<file path="src/rtl/time_of_day_counter_if.sv">
// Time-of-day counter bus: load, set and timebase controls in,
// BCD time and carry/error pulses out.
interface time_of_day_counter_if;
    logic       Tick;
    logic       LD;
    logic [1:0] IN_HR_T;
    logic [3:0] IN_HR_U;
    logic [2:0] IN_MIN_T;
    logic [3:0] IN_MIN_U;
    logic       Set_En;
    logic [1:0] Set_Sel;
    logic       Set_Inc;
    logic [1:0] HR_T;
    logic [3:0] HR_U;
    logic [2:0] MIN_T;
    logic [3:0] MIN_U;
    logic [2:0] SEC_T;
    logic [3:0] SEC_U;
    logic       Min_Carry;
    logic       Day_Carry;
    logic       Ld_Err;

    modport master (
        output Tick, LD, IN_HR_T, IN_HR_U, IN_MIN_T, IN_MIN_U,
        output Set_En, Set_Sel, Set_Inc,
        input  HR_T, HR_U, MIN_T, MIN_U, SEC_T, SEC_U,
        input  Min_Carry, Day_Carry, Ld_Err
    );

    modport slave (
        input  Tick, LD, IN_HR_T, IN_HR_U, IN_MIN_T, IN_MIN_U,
        input  Set_En, Set_Sel, Set_Inc,
        output HR_T, HR_U, MIN_T, MIN_U, SEC_T, SEC_U,
        output Min_Carry, Day_Carry, Ld_Err
    );
endinterface

</file>
<file path="src/rtl/time_of_day_counter.sv">
// BCD 24h time-of-day counter with Tick prescaler, load and manual set.
// Ports: Clk, Clr (async active-low), bus (slave: controls in, time/pulses out).
module time_of_day_counter #(
    parameter int TICKS_PER_SEC = 1
) (
    input logic                  Clk,
    input logic                  Clr,
    time_of_day_counter_if.slave bus
);
    localparam logic [9:0] PMAX = 10'(TICKS_PER_SEC - 1);

    logic [1:0] hr_t_q, hr_t_d;
    logic [3:0] hr_u_q, hr_u_d;
    logic [2:0] min_t_q, min_t_d;
    logic [3:0] min_u_q, min_u_d;
    logic [2:0] sec_t_q, sec_t_d;
    logic [3:0] sec_u_q, sec_u_d;
    logic [9:0] pre_q, pre_d;
    logic       mc_q, mc_d;
    logic       dc_q, dc_d;
    logic       le_q, le_d;

    logic sec59, min59, hr23, ld_ok;
    logic do_ld, do_set, do_tick;

    function automatic logic [6:0] inc60(input logic [2:0] t,
                                         input logic [3:0] u);
        if (u == 4'd9)
            inc60 = (t == 3'd5) ? 7'd0 : {t + 3'd1, 4'd0};
        else
            inc60 = {t, u + 4'd1};
    endfunction

    function automatic logic [5:0] inc24(input logic [1:0] t,
                                         input logic [3:0] u);
        if (t == 2'd2 && u == 4'd3)
            inc24 = 6'd0;
        else if (u == 4'd9)
            inc24 = {t + 2'd1, 4'd0};
        else
            inc24 = {t, u + 4'd1};
    endfunction

    assign sec59 = (sec_t_q == 3'd5) && (sec_u_q == 4'd9);
    assign min59 = (min_t_q == 3'd5) && (min_u_q == 4'd9);
    assign hr23  = (hr_t_q == 2'd2) && (hr_u_q == 4'd3);

    assign ld_ok = (bus.IN_HR_T <= 2'd2) && (bus.IN_HR_U <= 4'd9)
                && !(bus.IN_HR_T == 2'd2 && bus.IN_HR_U > 4'd3)
                && (bus.IN_MIN_T <= 3'd5) && (bus.IN_MIN_U <= 4'd9);

    assign do_ld   = bus.LD;
    assign do_set  = !bus.LD && bus.Set_En;
    assign do_tick = !bus.LD && !bus.Set_En && bus.Tick;

    always_comb begin
        hr_t_d  = hr_t_q;
        hr_u_d  = hr_u_q;
        min_t_d = min_t_q;
        min_u_d = min_u_q;
        sec_t_d = sec_t_q;
        sec_u_d = sec_u_q;
        pre_d   = pre_q;
        mc_d    = 1'b0;
        dc_d    = 1'b0;
        le_d    = 1'b0;
        unique case (1'b1)
            do_ld: begin
                if (ld_ok) begin
                    hr_t_d  = bus.IN_HR_T;
                    hr_u_d  = bus.IN_HR_U;
                    min_t_d = bus.IN_MIN_T;
                    min_u_d = bus.IN_MIN_U;
                    sec_t_d = 3'd0;
                    sec_u_d = 4'd0;
                    pre_d   = 10'd0;
                end else begin
                    le_d = 1'b1;
                end
            end
            do_set: begin
                // Manual set wraps inside the field only; prescaler frozen.
                if (bus.Set_Inc) begin
                    unique case (bus.Set_Sel)
                        2'b00: {sec_t_d, sec_u_d} = inc60(sec_t_q, sec_u_q);
                        2'b01: {min_t_d, min_u_d} = inc60(min_t_q, min_u_q);
                        2'b10: {hr_t_d, hr_u_d} = inc24(hr_t_q, hr_u_q);
                        default: ;
                    endcase
                end
            end
            do_tick: begin
                if (pre_q == PMAX) begin
                    pre_d = 10'd0;
                    {sec_t_d, sec_u_d} = inc60(sec_t_q, sec_u_q);
                    if (sec59) begin
                        {min_t_d, min_u_d} = inc60(min_t_q, min_u_q);
                        if (min59) begin
                            {hr_t_d, hr_u_d} = inc24(hr_t_q, hr_u_q);
                            mc_d = 1'b1;
                            dc_d = hr23;
                        end
                    end
                end else begin
                    pre_d = pre_q + 10'd1;
                end
            end
            default: ;
        endcase
    end

    always_ff @(posedge Clk or negedge Clr) begin
        if (!Clr) begin
            hr_t_q  <= '0;
            hr_u_q  <= '0;
            min_t_q <= '0;
            min_u_q <= '0;
            sec_t_q <= '0;
            sec_u_q <= '0;
            pre_q   <= '0;
            mc_q    <= 1'b0;
            dc_q    <= 1'b0;
            le_q    <= 1'b0;
        end else begin
            hr_t_q  <= hr_t_d;
            hr_u_q  <= hr_u_d;
            min_t_q <= min_t_d;
            min_u_q <= min_u_d;
            sec_t_q <= sec_t_d;
            sec_u_q <= sec_u_d;
            pre_q   <= pre_d;
            mc_q    <= mc_d;
            dc_q    <= dc_d;
            le_q    <= le_d;
        end
    end

    assign bus.HR_T      = hr_t_q;
    assign bus.HR_U      = hr_u_q;
    assign bus.MIN_T     = min_t_q;
    assign bus.MIN_U     = min_u_q;
    assign bus.SEC_T     = sec_t_q;
    assign bus.SEC_U     = sec_u_q;
    assign bus.Min_Carry = mc_q;
    assign bus.Day_Carry = dc_q;
    assign bus.Ld_Err    = le_q;
endmodule

</file>
<file path="src/flat_wrapper.sv">
// flat-port wrapper written by rule: the top's interface ports become plain ports
module time_of_day_counter_flat 
#(
    parameter int TICKS_PER_SEC = 1
)
  (Clk, Clr, bus_Tick, bus_LD, bus_IN_HR_T, bus_IN_HR_U, bus_IN_MIN_T, bus_IN_MIN_U, bus_Set_En, bus_Set_Sel, bus_Set_Inc, bus_HR_T, bus_HR_U, bus_MIN_T, bus_MIN_U, bus_SEC_T, bus_SEC_U, bus_Min_Carry, bus_Day_Carry, bus_Ld_Err);
  time_of_day_counter_if bus_i ();
  input logic Clk;
  input logic Clr;
  input wire logic [$bits(bus_i.Tick)-1:0] bus_Tick;
  input wire logic [$bits(bus_i.LD)-1:0] bus_LD;
  input wire logic [$bits(bus_i.IN_HR_T)-1:0] bus_IN_HR_T;
  input wire logic [$bits(bus_i.IN_HR_U)-1:0] bus_IN_HR_U;
  input wire logic [$bits(bus_i.IN_MIN_T)-1:0] bus_IN_MIN_T;
  input wire logic [$bits(bus_i.IN_MIN_U)-1:0] bus_IN_MIN_U;
  input wire logic [$bits(bus_i.Set_En)-1:0] bus_Set_En;
  input wire logic [$bits(bus_i.Set_Sel)-1:0] bus_Set_Sel;
  input wire logic [$bits(bus_i.Set_Inc)-1:0] bus_Set_Inc;
  output wire logic [$bits(bus_i.HR_T)-1:0] bus_HR_T;
  output wire logic [$bits(bus_i.HR_U)-1:0] bus_HR_U;
  output wire logic [$bits(bus_i.MIN_T)-1:0] bus_MIN_T;
  output wire logic [$bits(bus_i.MIN_U)-1:0] bus_MIN_U;
  output wire logic [$bits(bus_i.SEC_T)-1:0] bus_SEC_T;
  output wire logic [$bits(bus_i.SEC_U)-1:0] bus_SEC_U;
  output wire logic [$bits(bus_i.Min_Carry)-1:0] bus_Min_Carry;
  output wire logic [$bits(bus_i.Day_Carry)-1:0] bus_Day_Carry;
  output wire logic [$bits(bus_i.Ld_Err)-1:0] bus_Ld_Err;
  assign bus_i.Tick = bus_Tick;
  assign bus_i.LD = bus_LD;
  assign bus_i.IN_HR_T = bus_IN_HR_T;
  assign bus_i.IN_HR_U = bus_IN_HR_U;
  assign bus_i.IN_MIN_T = bus_IN_MIN_T;
  assign bus_i.IN_MIN_U = bus_IN_MIN_U;
  assign bus_i.Set_En = bus_Set_En;
  assign bus_i.Set_Sel = bus_Set_Sel;
  assign bus_i.Set_Inc = bus_Set_Inc;
  assign bus_HR_T = bus_i.HR_T;
  assign bus_HR_U = bus_i.HR_U;
  assign bus_MIN_T = bus_i.MIN_T;
  assign bus_MIN_U = bus_i.MIN_U;
  assign bus_SEC_T = bus_i.SEC_T;
  assign bus_SEC_U = bus_i.SEC_U;
  assign bus_Min_Carry = bus_i.Min_Carry;
  assign bus_Day_Carry = bus_i.Day_Carry;
  assign bus_Ld_Err = bus_i.Ld_Err;
  time_of_day_counter #(.TICKS_PER_SEC(TICKS_PER_SEC)) u_core (.Clk(Clk), .Clr(Clr), .bus(bus_i));
endmodule
</file>
<file path="config.mk">
export PLATFORM = asap7
export DESIGN_NAME = time_of_day_counter_flat
export DESIGN_NICKNAME = d
export VERILOG_FILES = /design/src/rtl/time_of_day_counter_if.sv /design/src/rtl/time_of_day_counter.sv /design/src/flat_wrapper.sv
export SDC_FILE = /design/constraint.sdc
export NUM_CORES = 1
export LEC_CHECK = 0
export BUFFER_PORTS_ARGS = -buffer_cell BUFx4_ASAP7_75t_R
export CAP_MARGIN = 30
export CELL_PAD_IN_SITES_DETAIL_PLACEMENT = 1
export CELL_PAD_IN_SITES_GLOBAL_PLACEMENT = 2
export CORE_MARGIN = 1
export CORE_UTILIZATION = 39
export CORNER = TC
export DETAILED_ROUTE_END_ITERATION = 10
export PLACE_DENSITY = 0.92
export SYNTH_ARGS = -nofsm -noshare
export SYNTH_HDL_FRONTEND = slang
export SYNTH_SLANG_ARGS = --single-unit
</file>
<file path="constraint.sdc">
# times in ps, capacitances in fF
create_clock -name Clk -period 930 [get_ports Clk]
set_input_delay 46.5 -clock Clk [delete_from_list [all_inputs] [get_ports Clk]]
set_output_delay 46.5 -clock Clk [all_outputs]
set_load 2 [all_outputs]
</file>
Word level (Yosys, flattened, before mapping). Index checks and enable logic that the tools add are counted.

Input bits: 21. Word-level logic and storage cells: 117. Output and inout bits: 23. Register bits after elaboration: 33.

Reductions and logical operators: 22. Add/subtract/negate cells: 7. Order comparisons: 5. Eq/ne operators: 18. Multiplexer cells: 55.

Operators by type and width (number): $mux W4 (15); $pmux W4 S3 (3); $mux W7 (4); $mux W3 (9); $mux W10 (2); $pmux W10 S2 (1); $pmux W3 S3 (2); $add A4 B1 Y4 const B (3); $eq A4 B4 Y1 const B (3); $mux W2 (6); $mux W6 (2); $logic_and A1 B1 Y1 (11); $add A10 B1 Y10 const B (1); $logic_not A10 Y1 (1); $mux W1 (10); $ne A2 B2 Y1 const B (5); $le A4 B4 Y1 const B (2); $reduce_and A7 Y1 (1); $add A3 B1 Y3 const B (2); $eq A2 B2 Y1 const B (3); $eq A3 B3 Y1 const B (2); $ne A2 B1 Y1 const B (3); $pmux W2 S3 (1); $reduce_and A6 Y1 (1); other kinds (12) (14).

Logic depth before layout (Yosys ltp). Gate-level depths: netlist of the first run.

Word-level depth: 8. Gate-level depth with buffers: 7. Depth with buffers taken out: 6.

Least setup slack after synthesis of the first run. OpenSTA, ideal clock, no wires.

Kind: register to register. From: reg u_core.pre_q[1]. To: reg u_core.min_t_q[1], in the netlist u_core.bus.MIN_T[1]. Path buffers: 0. Cell stages (with the launch flop): 7. Clock period less this slack: 317.2 ps. Required time: 902.2 ps. Path slack: 612.8 ps. Setup time: 27.8 ps. Arrival time: 289.4 ps. Cells stage by stage: DFFASRHQNx1 -> AND4x1 -> AND3x1 -> AOI221x1 -> OR4x2 -> OR2x4 -> AOI22x1.

Longest elaborated chain between the ends: 3.

RTL lines: start, declared (line time_of_day_counter.sv:18) `logic [9:0] pre_q, pre_d;`; start signal, assigned (line time_of_day_counter.sv:131) `pre_q <= pre_d;`; $logic_not A10 Y1 (line time_of_day_counter.sv:93) `if (pre_q == PMAX) begin`; $ne A2 B2 Y1 (no source line); $reduce_and A6 Y1 (no source line); end signal, assigned (line time_of_day_counter.sv:127) `min_t_q <= min_t_d;`; end, declared (line time_of_day_counter.sv:14) `logic [2:0] min_t_q, min_t_d;`.

Every way passes these cells. A chain may end at the register's enable or synchronous reset.

Worst setup path in the final report of the first run. Ends and elaborated chain as after synthesis.

==> results.py, run 1 <==
metrics = {
    "clocking": {
        "ctsResizeCount": 0,
        "htreeDepth": 2,
        "clk_latency_ps": 52,
        "cts.path.max_buffers": 2,
        "clk_pin_slew_ps": 31,
        "cts_setup_buffers": 0,
        "cts-root-buf": "BUFx2",
        "cts_hold_buf": 0,
        "cts_tree": "built",
        "numCtsBuffers": 5,
        "clock-sinks": 33,
    },
    "timing": {
        "finalSetupViolCount": 0,
        "fin_skew_ps": 5.43,
        "report.final.slew_viol_count": 0,
        "fin_setup_tns_ps": 0,
        "grt_setup_unrepaired": "false",
        "tightestPinTransition_ps": 116,
        "max_slew_margin_pct": 63.8,
        "post-route-period-util_pct": 35.7,
        "setup_slack_ps": 598,
        "fin_hold_ws_ps": -3.89,
        "min_period_ps": 332,
        "finalHoldViolCount": 3,
        "fmax_ghz": 3.02,
    },
    "die": {
        "die_w_um": 10.9,
        "die-height_um": 10.9,
        "initial_core_util_pct": 40.6,
        "coreArea_um2": 76.5,
        "rows": 32,
        "pin_count": 44,
        "die_area_um2": 119,
    },
    "synthesis": {
        "ys_top_cells_by_area": "DFFASRHQNx1 (40%), AO21x1 (7.3%), AND3x1 (5.4%)",
        "ys_ff_latch": 33,
        "netlist_area_um2": 31.0,
        "yosysTopAreaCell": "DFFASRHQNx1",
        "synth-seq-area-share_pct": 40.3,
        "ys_warn_count": 1,
        "synth.distinct_cells": 33,
        "syn_avg_cell_area_um2": 0.134,
        "synth_top_area_share_pct": 40.3,
        "synth_cells": 232,
    },
    "drt": {
        "drc": 0,
        "vias": 2504,
        "firstDrtPassIters": 3,
        "via_per_inst": 6.70,
        "wl_per_cell_um": 1.86,
        "totalWireLength_um": 695,
        "drtIter0Drc": 103,
        "ant_nets": 0,
    },
    "power": {
        "irDropWorstVdd_mv": 0.773,
        "p_per_area_nw_per_um2": 3650,
        "power.leakage_uw": 0.0276,
    },
    "finish": {
        "layout_commonest_cell": "BUFx4",
        "nNetsFinal": 330,
        "n_antenna_cell": 0,
        "layout_common_cells": "BUFx4 (43), DFFASRHQNx1 (33), TIEHIx1 (33), INVx1 (27), AO21x1 (26)",
        "design_area_um2": 39.0,
        "drive_above_1_share_pct": 32.3,
        "area_delta_synth_final_pct": 25.7,
    },
    "outcome": {
        "status": "finished with violations",
        "failed_checks": "hold timing",
    },
    "setup_path": {
        "cp_slowest_cell": "DFFASRHQNx1",
        "setup.worst_path.end_class": "register",
        "start_kind": "register",
        "crit_path_max_incr_delay_ps": 78,
        "crit_end": "u_core.bus.MIN_T[1]$_DFFE_PN0P_",
        "timing.rr.end": "u_core.bus.MIN_T[1]$_DFFE_PN0P_",
        "reg2reg_slack_ps": 598,
        "cp-startpoint": "u_core.pre_q[1]$_DFFE_PN0P_",
        "reg2reg_depth": 6,
        "path_cells": "AND4x1 > AND3x1 > AOI221x1 > OR4x2 > OR2x4 > AOI22x1",
        "worst-path-max-fanout": 7,
        "r2r-start": "u_core.pre_q[1]$_DFFE_PN0P_",
        "crit_arrival_ps": 365,
        "cp.required_ps": 964,
        "crit_type": "register to register",
    },
    "global_route": {
        "grt_max_degree": 34,
        "grt_first_pass_wirelength_um": 1130,
        "grt_overflow": 0,
        "grt_usage_pct": 7.19,
        "grt_pass1_vias": 2366,
    },
    "run": {
        "drv_cap": 0,
    },
    "placed_design": {
        "io_buffers": 43,
        "pre_cts_ws_ps": 597,
        "dp_hpwl_um": 532,
        "routabilityCongestion": 0.526,
        "place_area_um2": 38.3,
    },
    "worst_hold_path": {
        "hold_path.class": "input pin to asynchronous set/reset pin",
    },
}
-- final cells by class --
cell class	instances	area, µm²
Fill cell	559	37.5
Inverter	31	1.41
Tap cell	64	1.87
Clock inverter	1	0.0729
Multi-Input combinational cell	162	16.7
Sequential cell	33	12.5
Timing Repair Buffer	43	4.39
Clock buffer	7	0.612
Tie cell	33	1.44
-- Yosys cell counts --
cell type and number:
AO21x1 26, OR2x4 1, AO22x1 7, OR4x1 6
XOR2x2 3, NAND2x1 9, AND2x2 12, AO31x2 1
BUFx2 5, TIEHIx1 1, OA21x2 13, OR4x2 1
AOI221x1 1, AO22x2 1, OA31x2 1, OAI22x1 2
XNOR2x2 1, AO221x1 1, AO32x1 4, OA211x2 6
OR3x1 13, INVx1 27, AND3x1 19, AOI21x1 3
OAI21x1 3, AND4x1 8, NOR3x1 3, OR2x2 5
INVx2 4, AND5x1 2, AOI22x1 2, DFFASRHQNx1 33
NOR2x1 8
-- layer usage --
metal | GRT usage, % | vias up | routed length, µm
M1 | - | 953 | -
M2 | 17.4 | 1401 | 283
M3 | 13.5 | 120 | 338
M4 | 2.13 | 30 | 50
M5 | 2.31 | 0 | 23
M6 | 0 | 0 | 0
M7 | 0 | - | 0
-- per-stage QoR --
step | util (%) | instances | power [µW] | hold WS (ps)
2_1_floorplan | - | 264 | 99.4 | 25.3
3_3_place_gp | 50.1 | 366 | 118 | 63.8
3_5_place_dp | 50.1 | 366 | 119 | 64.6
4_1_cts | 51.0 | 374 | 143 | 4.04
5_1_grt | 51.0 | 374 | 148 | 3.07
6_report | 51.0 | 374 | 142 | -3.89
-- flip-flops by register name, indices dropped and copies added (netlist names) --
register              cells
u_core.pre_q             10
u_core.bus.HR_U           4
u_core.bus.MIN_U          4
u_core.bus.SEC_U          4
u_core.bus.MIN_T          3
u_core.bus.SEC_T          3
u_core.bus.HR_T           2
u_core.bus.Day_Carry      1
u_core.bus.Ld_Err         1
u_core.bus.Min_Carry      1
-- power by group --
part | total, µW | switching, µW | internal (µW)
combinational | 62.8 | 29.4 | 33.4
sequential | 54.6 | 11.4 | 43.2
clock | 24.9 | 14.4 | 10.5
total | 142 | 55.2 | 87.1
-- kinds of logic after synthesis --
logic type	synth area share, %
xor gates and xnor gates	2.07
DFF	40.3
AOI/OAI and AO/OA	25.5
and+or+nand+nor	26.3
other	0.141
buffers and inverters	5.73
-- how the worst min path moves through the flow --
stage	cells after the start	startpoint	to	slack, ps
2_1_floorplan	0	Clr	u_core.bus.Day_Carry$_DFF_PN0_	25
3_3_place_gp	1	u_core.bus.MIN_T[2]$_DFFE_PN0P_	u_core.bus.MIN_T[2]$_DFFE_PN0P_	64
3_5_place_dp	1	u_core.bus.MIN_T[2]$_DFFE_PN0P_	u_core.bus.MIN_T[2]$_DFFE_PN0P_	65
4_1_cts	1	Clr	u_core.bus.HR_U[1]$_DFFE_PN0P_	4
5_1_grt	1	Clr	u_core.bus.HR_U[1]$_DFFE_PN0P_	3
6_report	1	Clr	u_core.bus.HR_U[3]$_DFFE_PN0P_	-4
-- worst max-delay path: cells and delay by family, from the launching register on --
kind             cells  cell delay (ps)
AO/OA/AOI/OAI        2               59
AND/OR/NAND/NOR      4              176
flip-flops           1               78
No activity file was read; power rests on OpenSTA's default activity.
==> inputs of run 2 (changes only) <==
CORE_UTILIZATION = 33   (was 39)
PLACE_DENSITY = 0.84   (was 0.92)
clock period = 270 ps   (was 930 ps; I/O delays follow)
==> results.py, run 2 (same netlist as run 1, synthesis figures left out) <==
metrics = {
    "drt": {
        "wl_per_cell_um": 1.78,
        "drc": 0,
        "drtIter0Drc": 109,
        "vias": 2812,
        "ant_nets": 0,
        "totalWireLength_um": 776,
        "firstDrtPassIters": 2,
        "via_per_inst": 6.43,
    },
    "timing": {
        "max_slew_margin_pct": 51.4,
        "finalHoldViolCount": 0,
        "finalSetupViolCount": 23,
        "setup_slack_ps": -27.4,
        "fin_setup_tns_ps": -345,
        "report.final.slew_viol_count": 0,
        "post-route-period-util_pct": 110,
        "min_period_ps": 297,
        "tightestPinTransition_ps": 155,
        "fmax_ghz": 3.36,
        "grt_setup_unrepaired": "true",
        "fin_skew_ps": 5.39,
    },
    "outcome": {
        "status": "finished with violations",
        "failed_checks": "setup timing",
    },
    "power": {
        "p_per_area_nw_per_um2": 12800,
        "power.leakage_uw": 0.0368,
        "irDropWorstVdd_mv": 3.71,
    },
    "die": {
        "die-height_um": 11.7,
        "initial_core_util_pct": 34.0,
        "die_w_um": 11.7,
        "die_area_um2": 137,
        "rows": 35,
        "pin_count": 44,
        "coreArea_um2": 91.3,
    },
    "setup_path": {
        "r2r-start": "u_core.pre_q[2]$_DFFE_PN0P_",
        "worst-path-max-fanout": 3,
        "start_kind": "register",
        "reg2reg_slack_ps": -27,
        "cp-startpoint": "u_core.pre_q[2]$_DFFE_PN0P_",
        "cp.required_ps": 307,
        "crit_arrival_ps": 334,
        "reg2reg_depth": 7,
        "crit_end": "u_core.pre_q[8]$_DFFE_PN0P_",
        "crit_type": "register to register",
        "timing.rr.end": "u_core.pre_q[8]$_DFFE_PN0P_",
        "setup.worst_path.end_class": "register",
    },
    "finish": {
        "nNetsFinal": 387,
        "n_antenna_cell": 0,
        "drive_above_1_share_pct": 45.2,
        "layout_commonest_cell": "BUFx3",
        "largest_register": "u_core.pre_q",
        "area_delta_synth_final_pct": 45.1,
        "largest_reg_flops": 10,
        "final_cells": 437,
        "layout_common_cells": "BUFx3 (49), BUFx4 (43), DFFASRHQNx1 (33), TIEHIx1 (33), INVx1 (27)",
    },
    "placed_design": {
        "io_buffers": 43,
        "dp_hpwl_um": 602,
        "post-place-cells": 413,
        "routabilityCongestion": 0.562,
    },
    "worst_hold_path": {
        "min_path_cells": 3,
        "hold_path.class": "input pin to register",
        "hp-start": "bus_IN_MIN_U[2]",
    },
    "clocking": {
        "numCtsBuffers": 5,
        "cts.path.max_buffers": 2,
        "cts_tree": "built",
        "clk_pin_slew_ps": 35,
        "cts-root-buf": "BUFx2",
        "htreeDepth": 2,
        "clk_latency_ps": 53,
        "clock-sinks": 33,
    },
    "run": {
        "drv_cap": 0,
    },
    "global_route": {
        "grt_first_pass_wirelength_um": 1270,
        "top_usage_layer": "M2",
        "grtUsagem3_pct": 14.3,
        "grt_overflow": 0,
        "grt_max_degree": 34,
        "grt_pass1_vias": 2702,
        "m4_usage_pct": 2.06,
        "grt_usage_pct": 7.23,
        "use_m2_pct": 16.8,
    },
}
[run 2: cell types whose count changed in the layout (fill, tap and decap cells not counted), moves of 2 or more]
| cell | previous run | this run |
|---|---|---|
| BUFx2 | 6 | 12 |
| AO22x2 | 1 | 4 |
| NOR3x2 | 0 | 3 |
| NOR3x1 | 3 | 0 |
| BUFx3 | 0 | 49 |
| BUFx10 | 0 | 2 |
| AO22x1 | 7 | 4 |
[run 2: cell type report]
cell class | count | area (µm²)
clock inverters | 1 | 0.0875
clock buffers | 7 | 0.773
multi-input cells | 162 | 17.5
tie cells | 33 | 1.44
well taps | 70 | 2.04
fillers | 657 | 46.3
flip-flops and latches | 33 | 12.5
repair buffers | 100 | 9.33
inverters | 31 | 1.41
[run 2: repair_timing]
action / 4_1_cts / 5_1_grt
resized for setup: 5 / 3
endpoints found under the hold margin: 35 / 3
hold buffers: 4 / 3
pin swaps: 16 / 10
endpoints found under the setup margin: 22 / 24
setup buffers: 5 / 5
[run 2: worst min-delay path by stage]
stage	endpoint	slack, ps
3_5_place_dp	u_core.bus.HR_T[0]$_DFFE_PN0P_	33
2_1_floorplan	u_core.bus.Day_Carry$_DFF_PN0_	-8
6_report	u_core.bus.MIN_U[2]$_DFFE_PN0P_	3
5_1_grt	u_core.bus.MIN_U[2]$_DFFE_PN0P_	0.3
3_3_place_gp	u_core.bus.HR_U[3]$_DFFE_PN0P_	32
4_1_cts	u_core.bus.MIN_T[0]$_DFFE_PN0P_	0.8
[run 2: report_power, final]
group	internal (µW)	switching [µW]	total, µW
Combinational	167	135	302
Clock	51.5	53.7	105
Sequential	149	22.8	171
[run 2: per-layer routing]
| layer | share of wire (%) | routed length (µm) | vias up |
|---|---|---|---|
| M4 | 8.0 | 62 | 32 |
| M2 | 39 | 302 | 1598 |
| M3 | 50 | 386 | 118 |
| M1 | - | - | 1064 |
| M7 | 0 | 0 | - |
| M6 | 0 | 0 | 0 |
| M5 | 3.2 | 25 | 0 |
[run 2: critical path, cell delays in order, from the launching register on]
cell and delay (ps):
DFFASRHQNx1 68, BUFx3 25, OR4x1 39, OR3x1 36, OR3x1 36, OR2x2 27
XOR2x2 32, AND2x2 19
[run 2: stage by stage]
stage               power (µW)  hold WS (ps)  setup WS [ps]  utilization [%]  area, µm²
floorplan                  344         -7.66          -37.7                -       32.7
global placement           452          31.7          -30.7             46.4       42.4
detailed placement         455          32.7          -33.9             46.4       42.4
CTS                        573         0.813          -27.1             48.5       44.3
global route               600         0.340          -37.9             49.3       45.1
finish                     578          2.56          -27.4             49.3       45.1
==> inputs of run 3 (changes only) <==
PLACE_DENSITY = unset   (was 0.84)
PLACE_DENSITY_LB_ADDON = 0.1   (was unset)
==> results.py, run 3 (same netlist as run 1, synthesis figures left out) <==
metrics = {
    "finish": {
        "final_util_pct": 48.6,
        "drive_above_1_share_pct": 43.1,
        "n_antenna_cell": 0,
        "final_cells": 430,
        "seq_area_um2": 12.5,
        "fillers": 648,
        "largest_register": "u_core.pre_q",
        "multi_input_area_um2": 17.3,
        "design_area_um2": 44.4,
        "layout_common_cells": "BUFx3 (44), BUFx4 (43), DFFASRHQNx1 (33), TIEHIx1 (33), INVx1 (27)",
        "largest_reg_flops": 10,
        "nNetsFinal": 380,
        "layout_commonest_cell": "BUFx3",
        "area_delta_synth_final_pct": 42.9,
    },
    "setup_path": {
        "crit_arrival_ps": 344,
        "reg2reg_depth": 6,
        "crit_type": "register to register",
        "r2r-start": "u_core.pre_q[1]$_DFFE_PN0P_",
        "worst-path-max-fanout": 7,
        "cp.required_ps": 318,
        "setup.worst_path.end_class": "register",
        "start_kind": "register",
        "timing.rr.end": "u_core.bus.MIN_U[0]$_DFFE_PN0P_",
        "reg2reg_slack_ps": -26,
    },
    "global_route": {
        "grt_pass1_vias": 2682,
        "grt_max_degree": 34,
        "grt_overflow": 0,
        "grt_usage_pct": 7.35,
        "grt_first_pass_wirelength_um": 1290,
    },
    "die": {
        "pin_count": 44,
        "die_w_um": 11.7,
        "die_area_um2": 137,
        "rows": 35,
        "die-height_um": 11.7,
        "initial_core_util_pct": 34.0,
        "coreArea_um2": 91.3,
    },
    "drt": {
        "ant_nets": 0,
        "vias": 2678,
        "wl_per_cell_um": 1.82,
        "drc": 0,
        "firstDrtPassIters": 3,
        "totalWireLength_um": 783,
        "via_per_inst": 6.23,
        "drtIter0Drc": 49,
    },
    "placed_design": {
        "place_area_um2": 42.2,
        "io_buffers": 43,
        "post-place-cells": 412,
        "dp_hpwl_um": 604,
        "routabilityCongestion": 0.517,
    },
    "timing": {
        "grt_setup_unrepaired": "true",
        "report.final.slew_viol_count": 0,
        "fin_hold_ws_ps": 5.24,
        "finalSetupViolCount": 23,
        "finalHoldViolCount": 0,
        "tightestPinTransition_ps": 150,
        "max_slew_margin_pct": 53.1,
        "post-route-period-util_pct": 110,
        "fin_skew_ps": 4.81,
        "setup_slack_ps": -26.3,
        "fmax_ghz": 3.37,
        "min_period_ps": 296,
    },
    "power": {
        "p_per_area_nw_per_um2": 12900,
        "power.total_uw": 572,
        "switching_share_pct": 35.7,
        "p_switching_uw": 204,
        "p_int_uw": 368,
        "irDropWorstVdd_mv": 3.35,
        "p_seq_share_pct": 30.0,
        "comb_power_share_pct": 51.0,
        "clkPwrFrac_pct": 19.0,
        "power.leakage_uw": 0.0357,
    },
    "clocking": {
        "cts.path.max_buffers": 2,
        "clk_latency_ps": 52,
        "cts-root-buf": "BUFx2",
        "clk_pin_slew_ps": 33,
        "htreeDepth": 2,
        "cts_tree": "built",
        "clock-sinks": 33,
        "numCtsBuffers": 5,
    },
    "outcome": {
        "status": "finished with violations",
        "failed_checks": "setup timing",
    },
    "worst_hold_path": {
        "min_path_cells": 3,
        "hp-start": "bus_IN_MIN_T[0]",
        "hold_path.class": "input pin to register",
        "min_to": "u_core.bus.MIN_T[0]$_DFFE_PN0P_",
    },
    "run": {
        "drv_cap": 0,
    },
}
==> run 3: changes by cell type in the layout (fill, tap and decap cells not counted) <==
cell	before	now
BUFx3	49	44
AO22x1	4	7
BUFx8	0	2
INVx4	1	0
BUFx2	12	10
NOR3x2	3	2
BUFx10	2	1
AO22x2	4	1
NOR3x1	0	1
==> run 3: power by group through the flow <==
| stage | Clock [µW] | Sequential (µW) | Combinational [µW] |
|---|---|---|---|
| 6_report | 109 | 171 | 292 |
| 5_1_grt | 116 | 174 | 307 |
| 4_1_cts | 111 | 172 | 293 |
| 3_5_place_dp | 0 | 176 | 277 |
| 3_3_place_gp | 0 | 176 | 277 |
| 2_1_floorplan | 0 | 186 | 157 |
==> run 3: cell type report <==
cell class              instances  share of cell area [%]
multi-input cells             162                    39.0
flip-flops and latches         33                    28.2
repair buffers                 93                    19.7
well taps                      70                    4.60
tie cells                      33                    3.25
inverters                      31                    3.19
clock buffers                   8                    2.07
==> run 3: what timing repair did <==
item	CTS	global route
hold buffers	4	1
setup buffers	4	2
setup endpoints to repair	23	24
endpoints found under the hold margin	35	1
resized for setup	5	0
pin swaps	16	10
==> run 3: worst max path at each step <==
stage | start | end | slack, ps | depth (start not counted)
3_5_place_dp | u_core.pre_q[4]$_DFFE_PN0P_ | u_core.bus.MIN_U[0]$_DFFE_PN0P_ | -34 | 6
3_3_place_gp | u_core.pre_q[1]$_DFFE_PN0P_ | u_core.bus.MIN_U[0]$_DFFE_PN0P_ | -31 | 6
6_report | u_core.pre_q[1]$_DFFE_PN0P_ | u_core.bus.MIN_U[0]$_DFFE_PN0P_ | -26 | 6
2_1_floorplan | u_core.pre_q[1]$_DFFE_PN0P_ | u_core.bus.MIN_U[0]$_DFFE_PN0P_ | -38 | 6
4_1_cts | u_core.pre_q[4]$_DFFE_PN0P_ | u_core.bus.MIN_U[0]$_DFFE_PN0P_ | -26 | 6
5_1_grt | u_core.pre_q[4]$_DFFE_PN0P_ | u_core.bus.MIN_U[0]$_DFFE_PN0P_ | -34 | 6
==> run 3: metal layers <==
metal | GRT usage [%] | routed length [µm] | vias to the layer above
M7 | 0 | 0 | -
M6 | 0 | 0 | 0
M5 | 2.01 | 26 | 0
M4 | 2.15 | 51 | 30
M3 | 14.2 | 365 | 102
M2 | 17.6 | 339 | 1495
M1 | - | - | 1051
==> run 3: per-stage QoR <==
| stage | setup TNS, ps | worst slack [ps] |
|---|---|---|
| CTS | -344 | -26.5 |
| finish | -305 | -26.3 |
| global route | -529 | -34.2 |
| floorplan | -397 | -37.7 |
| detailed placement | -377 | -34.0 |
| global placement | -339 | -31.4 |
==> run 3: worst max-delay path: stages (launching register included) <==
cell	delay [ps]
DFFASRHQNx1	65
AND4x1	34
AND3x1	30
AOI221x1	30
OR4x2	65
OR3x1	32
OA211x2	35
